**config.mk**
```make
export PLATFORM = ihp-sg13g2
export DESIGN_NAME = uart_rx_flat
export DESIGN_NICKNAME = d
export VERILOG_FILES = /design/src/rtl/uart_rx_if.sv /design/src/rtl/uart_rx.sv /design/src/flat_wrapper.sv
export SDC_FILE = /design/constraint.sdc
export NUM_CORES = 1
export LEC_CHECK = 0
export ABC_AREA = 1
export BUFFER_PORTS_ARGS = -buffer_cell sg13g2_buf_2
export CORE_MARGIN = 17
export CORE_UTILIZATION = 40
export CTS_CLUSTER_DIAMETER = 60
export DETAILED_ROUTE_END_ITERATION = 8
export HOLD_SLACK_MARGIN = 0.06
export PLACE_DENSITY = 0.69
export RECOVER_POWER = 100
export REMOVE_ABC_BUFFERS = 1
export SLEW_MARGIN = 20
export SYNTH_ARGS = -nofsm -noshare
export SYNTH_HDL_FRONTEND = slang
export SYNTH_SLANG_ARGS = --single-unit
```
**constraint.sdc**
```tcl
create_clock -name CLK -period 5.6 [get_ports CLK]
set_input_delay 0.28 -clock CLK [delete_from_list [all_inputs] [get_ports CLK]]
set_output_delay 0.28 -clock CLK [all_outputs]
set_load 0.01 [all_outputs]
```
**src/rtl/uart_rx_if.sv**
```systemverilog
// rtl/uart_rx_if.sv - received-byte bundle from uart_rx to a byte consumer
interface uart_rx_if;
  logic [7:0] RX_DOUT;
  logic       RX_DONE;
  logic       RX_FRAME_ERR;
  logic       RX_BUSY;

  modport master (output RX_DOUT, output RX_DONE, output RX_FRAME_ERR, output RX_BUSY);
  modport slave  (input  RX_DOUT, input  RX_DONE, input  RX_FRAME_ERR, input  RX_BUSY);
endinterface

```
**src/rtl/uart_rx.sv**
```systemverilog
// rtl/uart_rx.sv - 8N1 UART receiver with mid-bit sampling and runtime bit period
// Bit period is max(CLKDIV, 4) clocks, latched at start detection for the whole frame.
module uart_rx (
  input  logic        CLK,
  input  logic        RST,
  input  logic [15:0] CLKDIV,
  input  logic        RX_SERIAL,
  uart_rx_if.master   rx
);

  typedef enum logic [1:0] {IDLE, START, DATA, STOP} state_t;

  state_t      state;
  logic        s1, s2, s2_d;
  logic [15:0] cnt;
  logic [15:0] div_q;
  logic [2:0]  idx;
  logic [7:0]  shreg;
  logic [7:0]  dout_q;
  logic        done_q;
  logic        err_q;

  logic [15:0] d_eff;
  logic [15:0] half;

  assign d_eff = (CLKDIV < 16'd4) ? 16'd4 : CLKDIV;
  assign half  = {1'b0, div_q[15:1]};

  always_ff @(posedge CLK) begin
    if (RST) begin
      state  <= IDLE;
      s1     <= 1'b1;
      s2     <= 1'b1;
      s2_d   <= 1'b1;
      cnt    <= 16'd0;
      div_q  <= 16'd4;
      idx    <= 3'd0;
      shreg  <= 8'd0;
      dout_q <= 8'd0;
      done_q <= 1'b0;
      err_q  <= 1'b0;
    end else begin
      s1     <= RX_SERIAL;
      s2     <= s1;
      s2_d   <= s2;
      done_q <= 1'b0;
      case (state)
        IDLE: begin
          // Falling edge only, so a line stuck low after a framing error cannot retrigger
          if (!s2 && s2_d) begin
            state <= START;
            cnt   <= 16'd0;
            div_q <= d_eff;
          end
        end
        START: begin
          if (cnt == half - 16'd1) begin
            cnt <= 16'd0;
            idx <= 3'd0;
            state <= s2 ? IDLE : DATA;
          end else begin
            cnt <= cnt + 16'd1;
          end
        end
        DATA: begin
          if (cnt == div_q - 16'd1) begin
            cnt        <= 16'd0;
            shreg[idx] <= s2;
            if (idx == 3'd7) state <= STOP;
            else             idx   <= idx + 3'd1;
          end else begin
            cnt <= cnt + 16'd1;
          end
        end
        STOP: begin
          // Leave at mid-stop-bit so a start bit right after the stop bit is still caught
          if (cnt == div_q - 16'd1) begin
            cnt    <= 16'd0;
            dout_q <= shreg;
            err_q  <= ~s2;
            done_q <= 1'b1;
            state  <= IDLE;
          end else begin
            cnt <= cnt + 16'd1;
          end
        end
        default: state <= IDLE;
      endcase
    end
  end

  assign rx.RX_DOUT      = dout_q;
  assign rx.RX_DONE      = done_q;
  assign rx.RX_FRAME_ERR = err_q;
  assign rx.RX_BUSY      = (state != IDLE);

endmodule

```
**src/flat_wrapper.sv**
```systemverilog
// flat-port wrapper written by rule: the top's interface ports become plain ports
module uart_rx_flat 
  (CLK, RST, CLKDIV, RX_SERIAL, rx_RX_DOUT, rx_RX_DONE, rx_RX_FRAME_ERR, rx_RX_BUSY);
  uart_rx_if rx_i ();
  input  logic CLK;
  input  logic RST;
  input  logic [15:0] CLKDIV;
  input  logic RX_SERIAL;
  output wire logic [$bits(rx_i.RX_DOUT)-1:0] rx_RX_DOUT;
  output wire logic [$bits(rx_i.RX_DONE)-1:0] rx_RX_DONE;
  output wire logic [$bits(rx_i.RX_FRAME_ERR)-1:0] rx_RX_FRAME_ERR;
  output wire logic [$bits(rx_i.RX_BUSY)-1:0] rx_RX_BUSY;
  assign rx_RX_DOUT = rx_i.RX_DOUT;
  assign rx_RX_DONE = rx_i.RX_DONE;
  assign rx_RX_FRAME_ERR = rx_i.RX_FRAME_ERR;
  assign rx_RX_BUSY = rx_i.RX_BUSY;
  uart_rx u_core (.CLK(CLK), .RST(RST), .CLKDIV(CLKDIV), .RX_SERIAL(RX_SERIAL), .rx(rx_i));
endmodule
```
==> results of run 1 <==
[how the worst min path moves through the flow]
stage / start / end / slack (ps) / cells past startpoint
final: RX_SERIAL / u_core.s1 / 100 / 2
after global routing: RX_SERIAL / u_core.s1 / 60 / 2
after CTS: RX_SERIAL / u_core.s1 / 90 / 2
after detailed placement: u_core.s1 / u_core.s2 / 250 / 1
after global placement: u_core.s1 / u_core.s2 / 250 / 1
after floorplan: u_core.s1 / u_core.s2 / 250 / 1
[synthesized netlist by cell type]
cell type  count
nand4_1       12
buf_8          1
buf_4          1
tiehi          1
and4_1         1
nand2b_1       6
nor3_1        19
xor2_1         3
nor2b_1       14
buf_2          1
nor2_1        50
nor2_2         5
buf_1         13
nand2_1      161
a21oi_1       30
xnor2_1       24
o21ai_1       22
dfrbpq_1      58
nor3_2         3
nand2_2        3
nand3_1       35
nor4_1         4
inv_4          1
inv_1         50
[layout by cell type (no fill, tap or decap)]
| master | count |
|---|---|
| nor2_2 | 1 |
| nand4_1 | 12 |
| a21oi_1 | 30 |
| xnor2_1 | 24 |
| nand2_1 | 164 |
| buf_8 | 16 |
| tiehi | 58 |
| inv_1 | 56 |
| dfrbpq_1 | 58 |
| buf_2 | 17 |
| nand3_1 | 35 |
| buf_4 | 1 |
| o21ai_1 | 22 |
| buf_1 | 30 |
| nor3_1 | 22 |
| nor4_1 | 4 |
| nand2b_1 | 6 |
| inv_4 | 1 |
| nor2b_1 | 14 |
| xor2_1 | 3 |
| nor2_1 | 54 |
| and4_1 | 1 |
[stage by stage]
stage | utilization [%] | power (W) | hold WS [ps] | worst slack (ps)
after floorplan | - | 0.000719 | 253 | 3530
after global placement | 45.7 | 0.000763 | 255 | 3110
after detailed placement | 45.7 | 0.000766 | 255 | 2980
after CTS | 48.3 | 0.00112 | 88.5 | 2980
after global routing | 47.9 | 0.00116 | 64.7 | 2140
final | 47.9 | 0.00110 | 105 | 2580
[power by group through the flow]
stage / Clock (W) / Combinational [W] / Sequential, W
5_1_grt: 0.000373 / 0.000183 / 0.000601
6_report: 0.000345 / 0.000159 / 0.000598
4_1_cts: 0.000354 / 0.000163 / 0.000599
2_1_floorplan: 0 / 0.000118 / 0.000601
3_3_place_gp: 0 / 0.000159 / 0.000604
3_5_place_dp: 0 / 0.000162 / 0.000604
[registers in the layout, indices dropped and copies added (netlist names)]
signal / cells
u_core.cnt: 16
u_core.div_q: 16
u_core.rx.RX_DOUT: 8
u_core.shreg: 8
u_core.idx: 3
u_core.state: 2
u_core.rx.RX_DONE: 1
u_core.rx.RX_FRAME_ERR: 1
u_core.s1: 1
u_core.s2: 1
u_core.s2_d: 1
[layer usage]
layer | vias up | track usage, %
Metal5 | - | 0
Metal4 | 0 | 0.189
Metal3 | 77 | 9.78
Metal2 | 1461 | 16.8
Metal1 | 1864 | -
[cells by family (layout without fill, tap and decap cells)]
| kind of cell | Yosys count | count (layout) | share of synthesized area, % |
|---|---|---|---|
| compound gates | 52 | 52 | 7.08 |
| other cells | 1 | 58 | 0.109 |
| xor+xnor | 27 | 27 | 5.88 |
| simple gates | 313 | 313 | 37.9 |
| buf+inv | 67 | 121 | 6.37 |
| flops | 58 | 58 | 42.6 |
[final cells by class]
class	count	area, µm²
fillers	999	8360
clock inverters	6	32.7
flip-flops and latches	58	2840
clock buffers	17	392
tie cells	58	421
repair buffers	47	372
multi-input cells	392	3340
inverters	51	283
==> flow_summary.toml, run 1 <==
[worst_setup_path]
critPathLaunchType = "flip-flop"
cp_slowest_stage_delay_ps = 340
worstPathMaxFanout = 8
critPathSlowestCell = "nor3_1"
critical-path-top-delay-family = "simple AND/OR/NAND/NOR gates"
critPathKind = "reg -> reg"
r2r-start = "u_core.div_q[1]"
crit_cells = 17
required_ps = 5810
critPathCapture = "u_core.cnt[10]"
cp.arrival_ps = 3230
cpMostUsedCell = "nor2_1"
r2r-end = "u_core.cnt[10]"
critPathLaunch = "u_core.div_q[1]"
reg2reg_depth = 17
crit_path_end_kind = "flip-flop"
worstPathCellList = "nor2_1 -> nand4_1 -> nor3_1 -> nand3_1 -> nor2_1 -> nand3_1 -> nor2_1 -> nand3_1 -> nand2_1 -> nor2_1 -> nor2_1 -> nand3_1 -> nand2_1 -> nand2_1 -> nor2_1 -> buf_1 -> nor3_1"
path_buf_inv = 1
r2r_slack_ps = 2580

[timing]
finalClockSkew_ps = 3.82
setup_viol = 0
grt_setup_unrepaired = "false"
slew_violations = 0
fmax_mhz = 331
setup_tns_ps = 0
timing.final.crit_share_pct = 54.0
hold_violations = 0
worst_pin_slew_ps = 424
max_slew_margin_pct = 83.1
fin_crit_ps = 3020
drv_fanout = 1

[die]
taps = 0
core_area_um2 = 16000
die_x_um = 163
initial_utilization_pct = 41.5
io_pins = 30
num_rows = 33
fp.dieH_um = 163
die_area_um2 = 26600

[power]
peakVddDrop_mv = 1.63
pwr-share-comb_pct = 14.5
swShare_pct = 22.0
p_int_w = 0.000859
powerDensity_nw_per_um2 = 143
seq_power_share_pct = 54.3
p_sw_w = 0.000242
power_frac_clock_pct = 31.3
p_leak_nw = 547

[placement]
place_inst = 606
place_area_um2 = 7330
dp_hpwl_um = 9310
gp_congestion = 0.442
port_buffers = 29

[drt]
dr.pass1.iters = 4
wl_metal3_um = 4900
top_layer = "Metal4"
wirelength_um = 11700
metal2_length_um = 6390
post_drt_wl_per_cell_um = 18.6
vias = 3402
drt_iter0_markers = 162
final_antenna_net_count = 0
metal4_length_um = 395
drc = 0
viasPerCell = 5.41

[layout]
final_nets = 644
final_cells = 629
syn_to_final_growth_pct = 15.3
diodes = 0
final_cell_area_um2 = 7690
drive_above_1_share_pct = 5.72

[clock_network]
cts.sinks = 58
cts_buffers = 17
clock_latency_ps = 340
holdBufCountCts = 0
post-cts-setup-buffers = 0
clockBufferDepth = 2
clkTransAtPathRegs_ps = 30
tritoncts = "built"
htree_num_levels = 4
post_cts_resized = 0
cts_root_buffer = "buf_4"

[global_routing]
gr-total-overflow = 0
grt_max_degree = 17
antenna_found_initial = 0
grt_pass1_vias = 3395
grt_use_total_pct = 6.50
grt_pass1_wl_um = 19600

[synthesis]
synth_area_um2 = 6660
synth_cell_types = 24
synth_top_area_share_pct = 42.6
yosys_warnings = 1
synthTopCellsByArea = "dfrbpq_1 43%, nand2_1 18%, nor2_1 5.4%"
yosys.area.top_type = "dfrbpq_1"
synth-seq-area-share_pct = 42.6
ys_ff_latch = 58
synth_area_per_cell_um2 = 12.9
synth_cells = 518

[run_status]
status = "finished with violations"
violations = "fanout limit"

[min_path]
holdCritPathClass = "in -> reg"

[run]
maxCapViolations = 0
(Power assumes the default switching activity.)
==> inputs of run 2 (changes only) <==
--- a/config.mk
+++ b/config.mk
@@ -12,7 +12,7 @@
 export CTS_CLUSTER_DIAMETER = 60
 export DETAILED_ROUTE_END_ITERATION = 8
 export HOLD_SLACK_MARGIN = 0.06
-export PLACE_DENSITY = 0.69
+export PLACE_DENSITY = 0.71
 export RECOVER_POWER = 100
 export REMOVE_ABC_BUFFERS = 1
 export SLEW_MARGIN = 20
==> constraint.sdc (replaced) <==
create_clock -name CLK -period 2.44 [get_ports CLK]
set_input_delay 0.122 -clock CLK [delete_from_list [all_inputs] [get_ports CLK]]
set_output_delay 0.122 -clock CLK [all_outputs]
set_load 0.01 [all_outputs]
==> run 2 against run 1 <==
Against the previous run:
- the flow still finishes with violations (fanout limit)
- count of clock-buffer cells in the layout stayed put
- combinational power grew to 2.6 times the previous value
- utilization is 3.3 points higher
- worst setup slack worse by 2400 ps
==> flow_summary.toml, run 2 (synthesized netlist as in run 1, its figures left out) <==
[drt]
post_drt_wl_per_cell_um = 18.1
wirelength_um = 12100
drc = 0
final_antenna_net_count = 0
viasPerCell = 5.32
dr.pass1.iters = 4
vias = 3549
drt_iter0_markers = 182

[power]
peakVddDrop_mv = 4.81
p_leak_nw = 517
powerDensity_nw_per_um2 = 314
power.total_w = 0.00258

[timing]
slew_violations = 0
timing.final.crit_share_pct = 90.7
worst_pin_slew_ps = 291
finalClockSkew_ps = 7.33
hold_violations = 0
setup_tns_ps = 0
max_slew_margin_pct = 88.4
whs_ps = 270
setup_ws_ps = 226
setup_viol = 0
drv_fanout = 1
fin_crit_ps = 2210
fmax_mhz = 452

[die]
fp.dieH_um = 163
die_area_um2 = 26600
die_x_um = 163
num_rows = 33
core_area_um2 = 16000
io_pins = 30
taps = 0
initial_utilization_pct = 41.5

[global_routing]
grt_use_total_pct = 6.54
antenna_found_initial = 0
grt_max_degree = 17
gr-total-overflow = 0
grt_pass1_wl_um = 20000
grt_pass1_vias = 3494

[worst_setup_path]
cp.arrival_ps = 2430
r2r-start = "u_core.div_q[1]"
worstPathMaxFanout = 8
critPathKind = "reg -> reg"
required_ps = 2650
critPathLaunchType = "flip-flop"
r2r-end = "u_core.cnt[10]"
crit_path_end_kind = "flip-flop"
reg2reg_depth = 17
r2r_slack_ps = 230
critPathLaunch = "u_core.div_q[1]"

[min_path]
hold_end = "u_core.s2"
hold_start = "u_core.s1"
holdPathStages = 1
holdCritPathClass = "reg -> reg"

[placement]
place_area_um2 = 7370
port_buffers = 29
dp_slack_ps = 108
dp_hpwl_um = 9180
gp_congestion = 0.437

[layout]
mostFrequentLayoutCell = "nand2_1"
final_cell_area_um2 = 8220
reg_top3 = "u_core.cnt x16, u_core.div_q x16"
ff_latch_area_um2 = 2840
final_nets = 682
diodes = 0
layout_common_cells = "160 x nand2_1, 58 x tiehi, 56 x dfrbpq_1, 54 x inv_1, 48 x nor2_1"
syn_to_final_growth_pct = 23.3
drive_above_1_share_pct = 9.00
n_fill_cell = 976
multi_input_area_um2 = 3410

[clock_network]
tritoncts = "built"
cts_buffers = 17
cts_root_buffer = "buf_4"
clockBufferDepth = 2
htree_num_levels = 4
cts.sinks = 58
clkTransAtPathRegs_ps = 30
clock_latency_ps = 330

[run_status]
violations = "fanout limit"
status = "finished with violations"

[run]
maxCapViolations = 0
-- run 2: area by class of cell --
cell class / count / area share, %
Multi-Input combinational cell: 392 / 41.4
Sequential cell: 58 / 34.6
Timing Repair Buffer: 85 / 10.2
Tie cell: 58 / 5.12
Clock buffer: 17 / 4.77
Inverter: 51 / 3.49
Clock inverter: 6 / 0.397
-- run 2: power breakdown --
| group | total, W | internal, W | switching [W] |
|---|---|---|---|
| logic | 0.000416 | 0.000171 | 0.000246 |
| registers | 0.00137 | 0.00134 | 0.0000333 |
| clock network | 0.000788 | 0.000501 | 0.000287 |
| total | 0.00258 | 0.00201 | 0.000567 |
-- run 2: worst max-delay path: stages (launching register included) --
cell and delay [ps]:
dfrbpq_2 200, nor2_2 70, nand4_1 170, nor3_2 180, nand3_1 180, nor2_2 120
nand3_1 180, buf_1 110, nand2_1 40, nand2_1 50, nand2_1 50, nor2b_1 110
nand4_1 100, nand2_1 100, nand2_2 100, nor2_2 160, buf_8 130, nor3_1 30
-- run 2: repair_timing --
| action | 4_1_cts | 5_1_grt |
|---|---|---|
| hold buffers | 18 | 0 |
| endpoints found under the setup margin | 0 | 36 |
| endpoints found under the hold margin | 20 | 0 |
| gates resized for setup | 0 | 11 |
| setup buffers | 0 | 17 |
-- run 2: routing by layer --
| layer | wire length, µm | GRT usage [%] | up-vias |
|---|---|---|---|
| Metal1 | - | - | 1939 |
| Metal2 | 6670 | 17.4 | 1529 |
| Metal3 | 4820 | 9.62 | 79 |
| Metal4 | 556 | 0 | 2 |
| Metal5 | 16 | 0 | - |
-- run 2: worst max path at each step --
| stage | depth (start not counted) | slack, ps | endpoint |
|---|---|---|---|
| after floorplan | 13 | 370 | u_core.rx.RX_DOUT[0] |
| after global placement | 17 | 210 | u_core.cnt[14] |
| after detailed placement | 14 | 110 | u_core.rx.RX_DOUT[4] |
| after CTS | 14 | 70 | u_core.rx.RX_DOUT[4] |
| after global routing | 15 | -60 | u_core.shreg[3] |
| final | 17 | 230 | u_core.cnt[10] |
-- run 2: per-stage QoR --
step           util, %  instances
2_1_floorplan        -        559
3_3_place_gp      45.9        609
3_5_place_dp      45.9        609
4_1_cts           50.4        650
5_1_grt           51.2        667
6_report          51.2        667
==> inputs of run 3 (changes only) <==
--- a/config.mk
+++ b/config.mk
@@ -5,7 +5,6 @@
 export SDC_FILE = /design/constraint.sdc
 export NUM_CORES = 1
 export LEC_CHECK = 0
-export ABC_AREA = 1
 export BUFFER_PORTS_ARGS = -buffer_cell sg13g2_buf_2
 export CORE_MARGIN = 17
 export CORE_UTILIZATION = 40
@@ -15,6 +14,7 @@
 export PLACE_DENSITY = 0.71
 export RECOVER_POWER = 100
 export REMOVE_ABC_BUFFERS = 1
+export SKIP_CTS_REPAIR_TIMING = 1
 export SLEW_MARGIN = 20
 export SYNTH_ARGS = -nofsm -noshare
 export SYNTH_HDL_FRONTEND = slang
==> run 3 against run 2 <==
Against the previous run:
- the run still ends with fanout limit unresolved
- via count is 4.5% lower
- area after synthesis is 6.8% higher
- design area is 0.31% lower
- die area is 5.4% higher
- highest routed layer is now Metal4
==> flow_summary.toml, run 3 <==
[worst_setup_path]
critPathLaunchType = "flip-flop"
required_ps = 2640
reg2reg_depth = 10
critPathKind = "reg -> reg"
r2r_slack_ps = 200
cp.arrival_ps = 2450
r2r-start = "u_core.div_q[8]"
r2r-end = "u_core.cnt[6]"
worstPathCellList = "nor4_2 -> buf_1 -> nand4_1 -> or4_1 -> a221oi_1 -> and4_1 -> nand2_1 -> nand3_1 -> buf_1 -> nor2_1"
critPathSlowestCell = "nor4_2"
worstPathMaxFanout = 8
cpMostUsedCell = "buf_1"
cp_slowest_stage_delay_ps = 280
crit_path_end_kind = "flip-flop"

[global_routing]
grt_pass1_vias = 3387
grt_max_degree = 17
grt_pass1_wl_um = 20900
antenna_found_initial = 0
grt_use_total_pct = 6.48
gr-total-overflow = 0

[die]
initial_utilization_pct = 41.7
io_pins = 30
die_area_um2 = 28000
taps = 0
fp.dieH_um = 167
core_area_um2 = 17100
num_rows = 34
die_x_um = 167

[synthesis]
synth_cells = 470
yosys.area.top_type = "dfrbpq_1"
yosysMostFrequentCell = "dfrbpq_1"
yosys-top-cells-count = "58 x dfrbpq_1, 55 x nand2_1, 28 x nor2_1, 25 x buf_1, 25 x xnor2_1"
ys.flop_type = "dfrbpq_1"
synthTopCellsByArea = "dfrbpq_1 40%, nand2_1 5.6%, mux2_1 5.4%"
synth_top_area_share_pct = 39.9
synth-seq-area-share_pct = 39.9
synth_area_per_cell_um2 = 15.1
synth_cell_types = 31
ys_ff_latch = 58
yosys_warnings = 1
synth_area_um2 = 7120

[timing]
hold_violations = 0
setup_ws_ps = 200
max_slew_margin_pct = 74.9
fin_crit_ps = 2240
slew_violations = 0
timing.final.crit_share_pct = 91.8
worst_pin_slew_ps = 628
whs_ps = 283
setup_tns_ps = 0
setup_viol = 0
drv_fanout = 1
grt_setup_unrepaired = "false"
fmax_mhz = 446
finalClockSkew_ps = 7.53

[power]
p_leak_nw = 585
powerDensity_nw_per_um2 = 277
peakVddDrop_mv = 3.22

[placement]
dp_hpwl_um = 10100
port_buffers = 29
gp_congestion = 0.495
dp_slack_ps = 225

[clock_network]
tritoncts = "built"
clkTransAtPathRegs_ps = 30
cts_root_buffer = "buf_4"
cts_buffers = 17
clockBufferDepth = 2
cts.sinks = 58
htree_num_levels = 4
clock_latency_ps = 330

[min_path]
hold_start = "u_core.s1"
holdCritPathClass = "reg -> reg"
hold_end = "u_core.s2"
holdPathStages = 1

[layout]
drive_above_1_share_pct = 6.41
final_nets = 592
syn_to_final_growth_pct = 15.1
diodes = 0
ff_latch_area_um2 = 2840
reg_top3 = "u_core.cnt x16, u_core.div_q x16"
layout_common_cells = "58 x dfrbpq_1, 58 x tiehi, 55 x nand2_1, 37 x buf_1, 28 x nor2_1"
multi_input_area_um2 = 3690
n_fill_cell = 1044

[drt]
wirelength_um = 13100
dr.pass1.iters = 4
viasPerCell = 5.88
wl_metal3_um = 5750
drc = 0
final_antenna_net_count = 0
vias = 3391
drt_iter0_markers = 209
post_drt_wl_per_cell_um = 22.7
metal4_length_um = 513
metal2_length_um = 6820

[run]
maxCapViolations = 0

[run_status]
status = "finished with violations"
violations = "fanout limit"
-- run 3: worst max-delay path, delay by kind of cell, from the launching register on --
kind	cells	cell delay, ps
simple gates	7	1310
buf+inv	2	410
flops	1	240
compound gates	1	140
-- run 3: kinds of logic (layout without fill, tap and decap cells) --
logic type	after synthesis	count (layout)	share of synthesized area, %
AOI/OAI and AO/OA	57	57	8.07
xor gates and xnor gates	44	44	8.97
and+or+nand+nor	225	225	29.6
muxes	21	21	5.35
DFF	58	58	39.9
buffers and inverters	64	114	8.00
other	1	58	0.102
-- run 3: how the worst max path moves through the flow --
stage / startpoint / depth (start not counted) / slack, ps / endpoint
after detailed placement: u_core.div_q[8] / 10 / 220 / u_core.cnt[11]
after global placement: u_core.div_q[8] / 10 / 340 / u_core.cnt[7]
after floorplan: u_core.div_q[6] / 8 / 280 / u_core.rx.RX_DOUT[0]
after global routing: u_core.div_q[8] / 10 / 20 / u_core.cnt[12]
final: u_core.div_q[8] / 10 / 200 / u_core.cnt[6]
after CTS: u_core.div_q[8] / 10 / 200 / u_core.cnt[6]
-- run 3: layout make-up --
cell class | count | area share (%)
Inverter | 20 | 1.33
Timing Repair Buffer | 71 | 8.64
Clock inverter | 6 | 0.399
Tie cell | 58 | 5.14
Sequential cell | 58 | 34.7
Clock buffer | 17 | 4.78
Multi-Input combinational cell | 347 | 45.0
-- run 3: power by group --
group / internal (W) / switching, W
registers: 0.00130 / 0.0000133
logic: 0.0000731 / 0.0000904
clock network: 0.000500 / 0.000295
total: 0.00187 / 0.000399
-- run 3: stage by stage --
step           instances  area [µm²]  util [%]  power, W
2_1_floorplan        483        7070         -   0.00141
3_3_place_gp         536        7510      43.9   0.00146
3_5_place_dp         536        7510      43.9   0.00147
4_1_cts              559        7930      46.4   0.00227
5_1_grt              577        8190      48.0   0.00236
6_report             577        8190      48.0   0.00227
-- run 3: routing by layer --
layer / share of wire, % / track usage, %
Metal2: 52 / 16.2
Metal4: 3.9 / 0
Metal3: 44 / 10.4
Metal5: 0 / 0
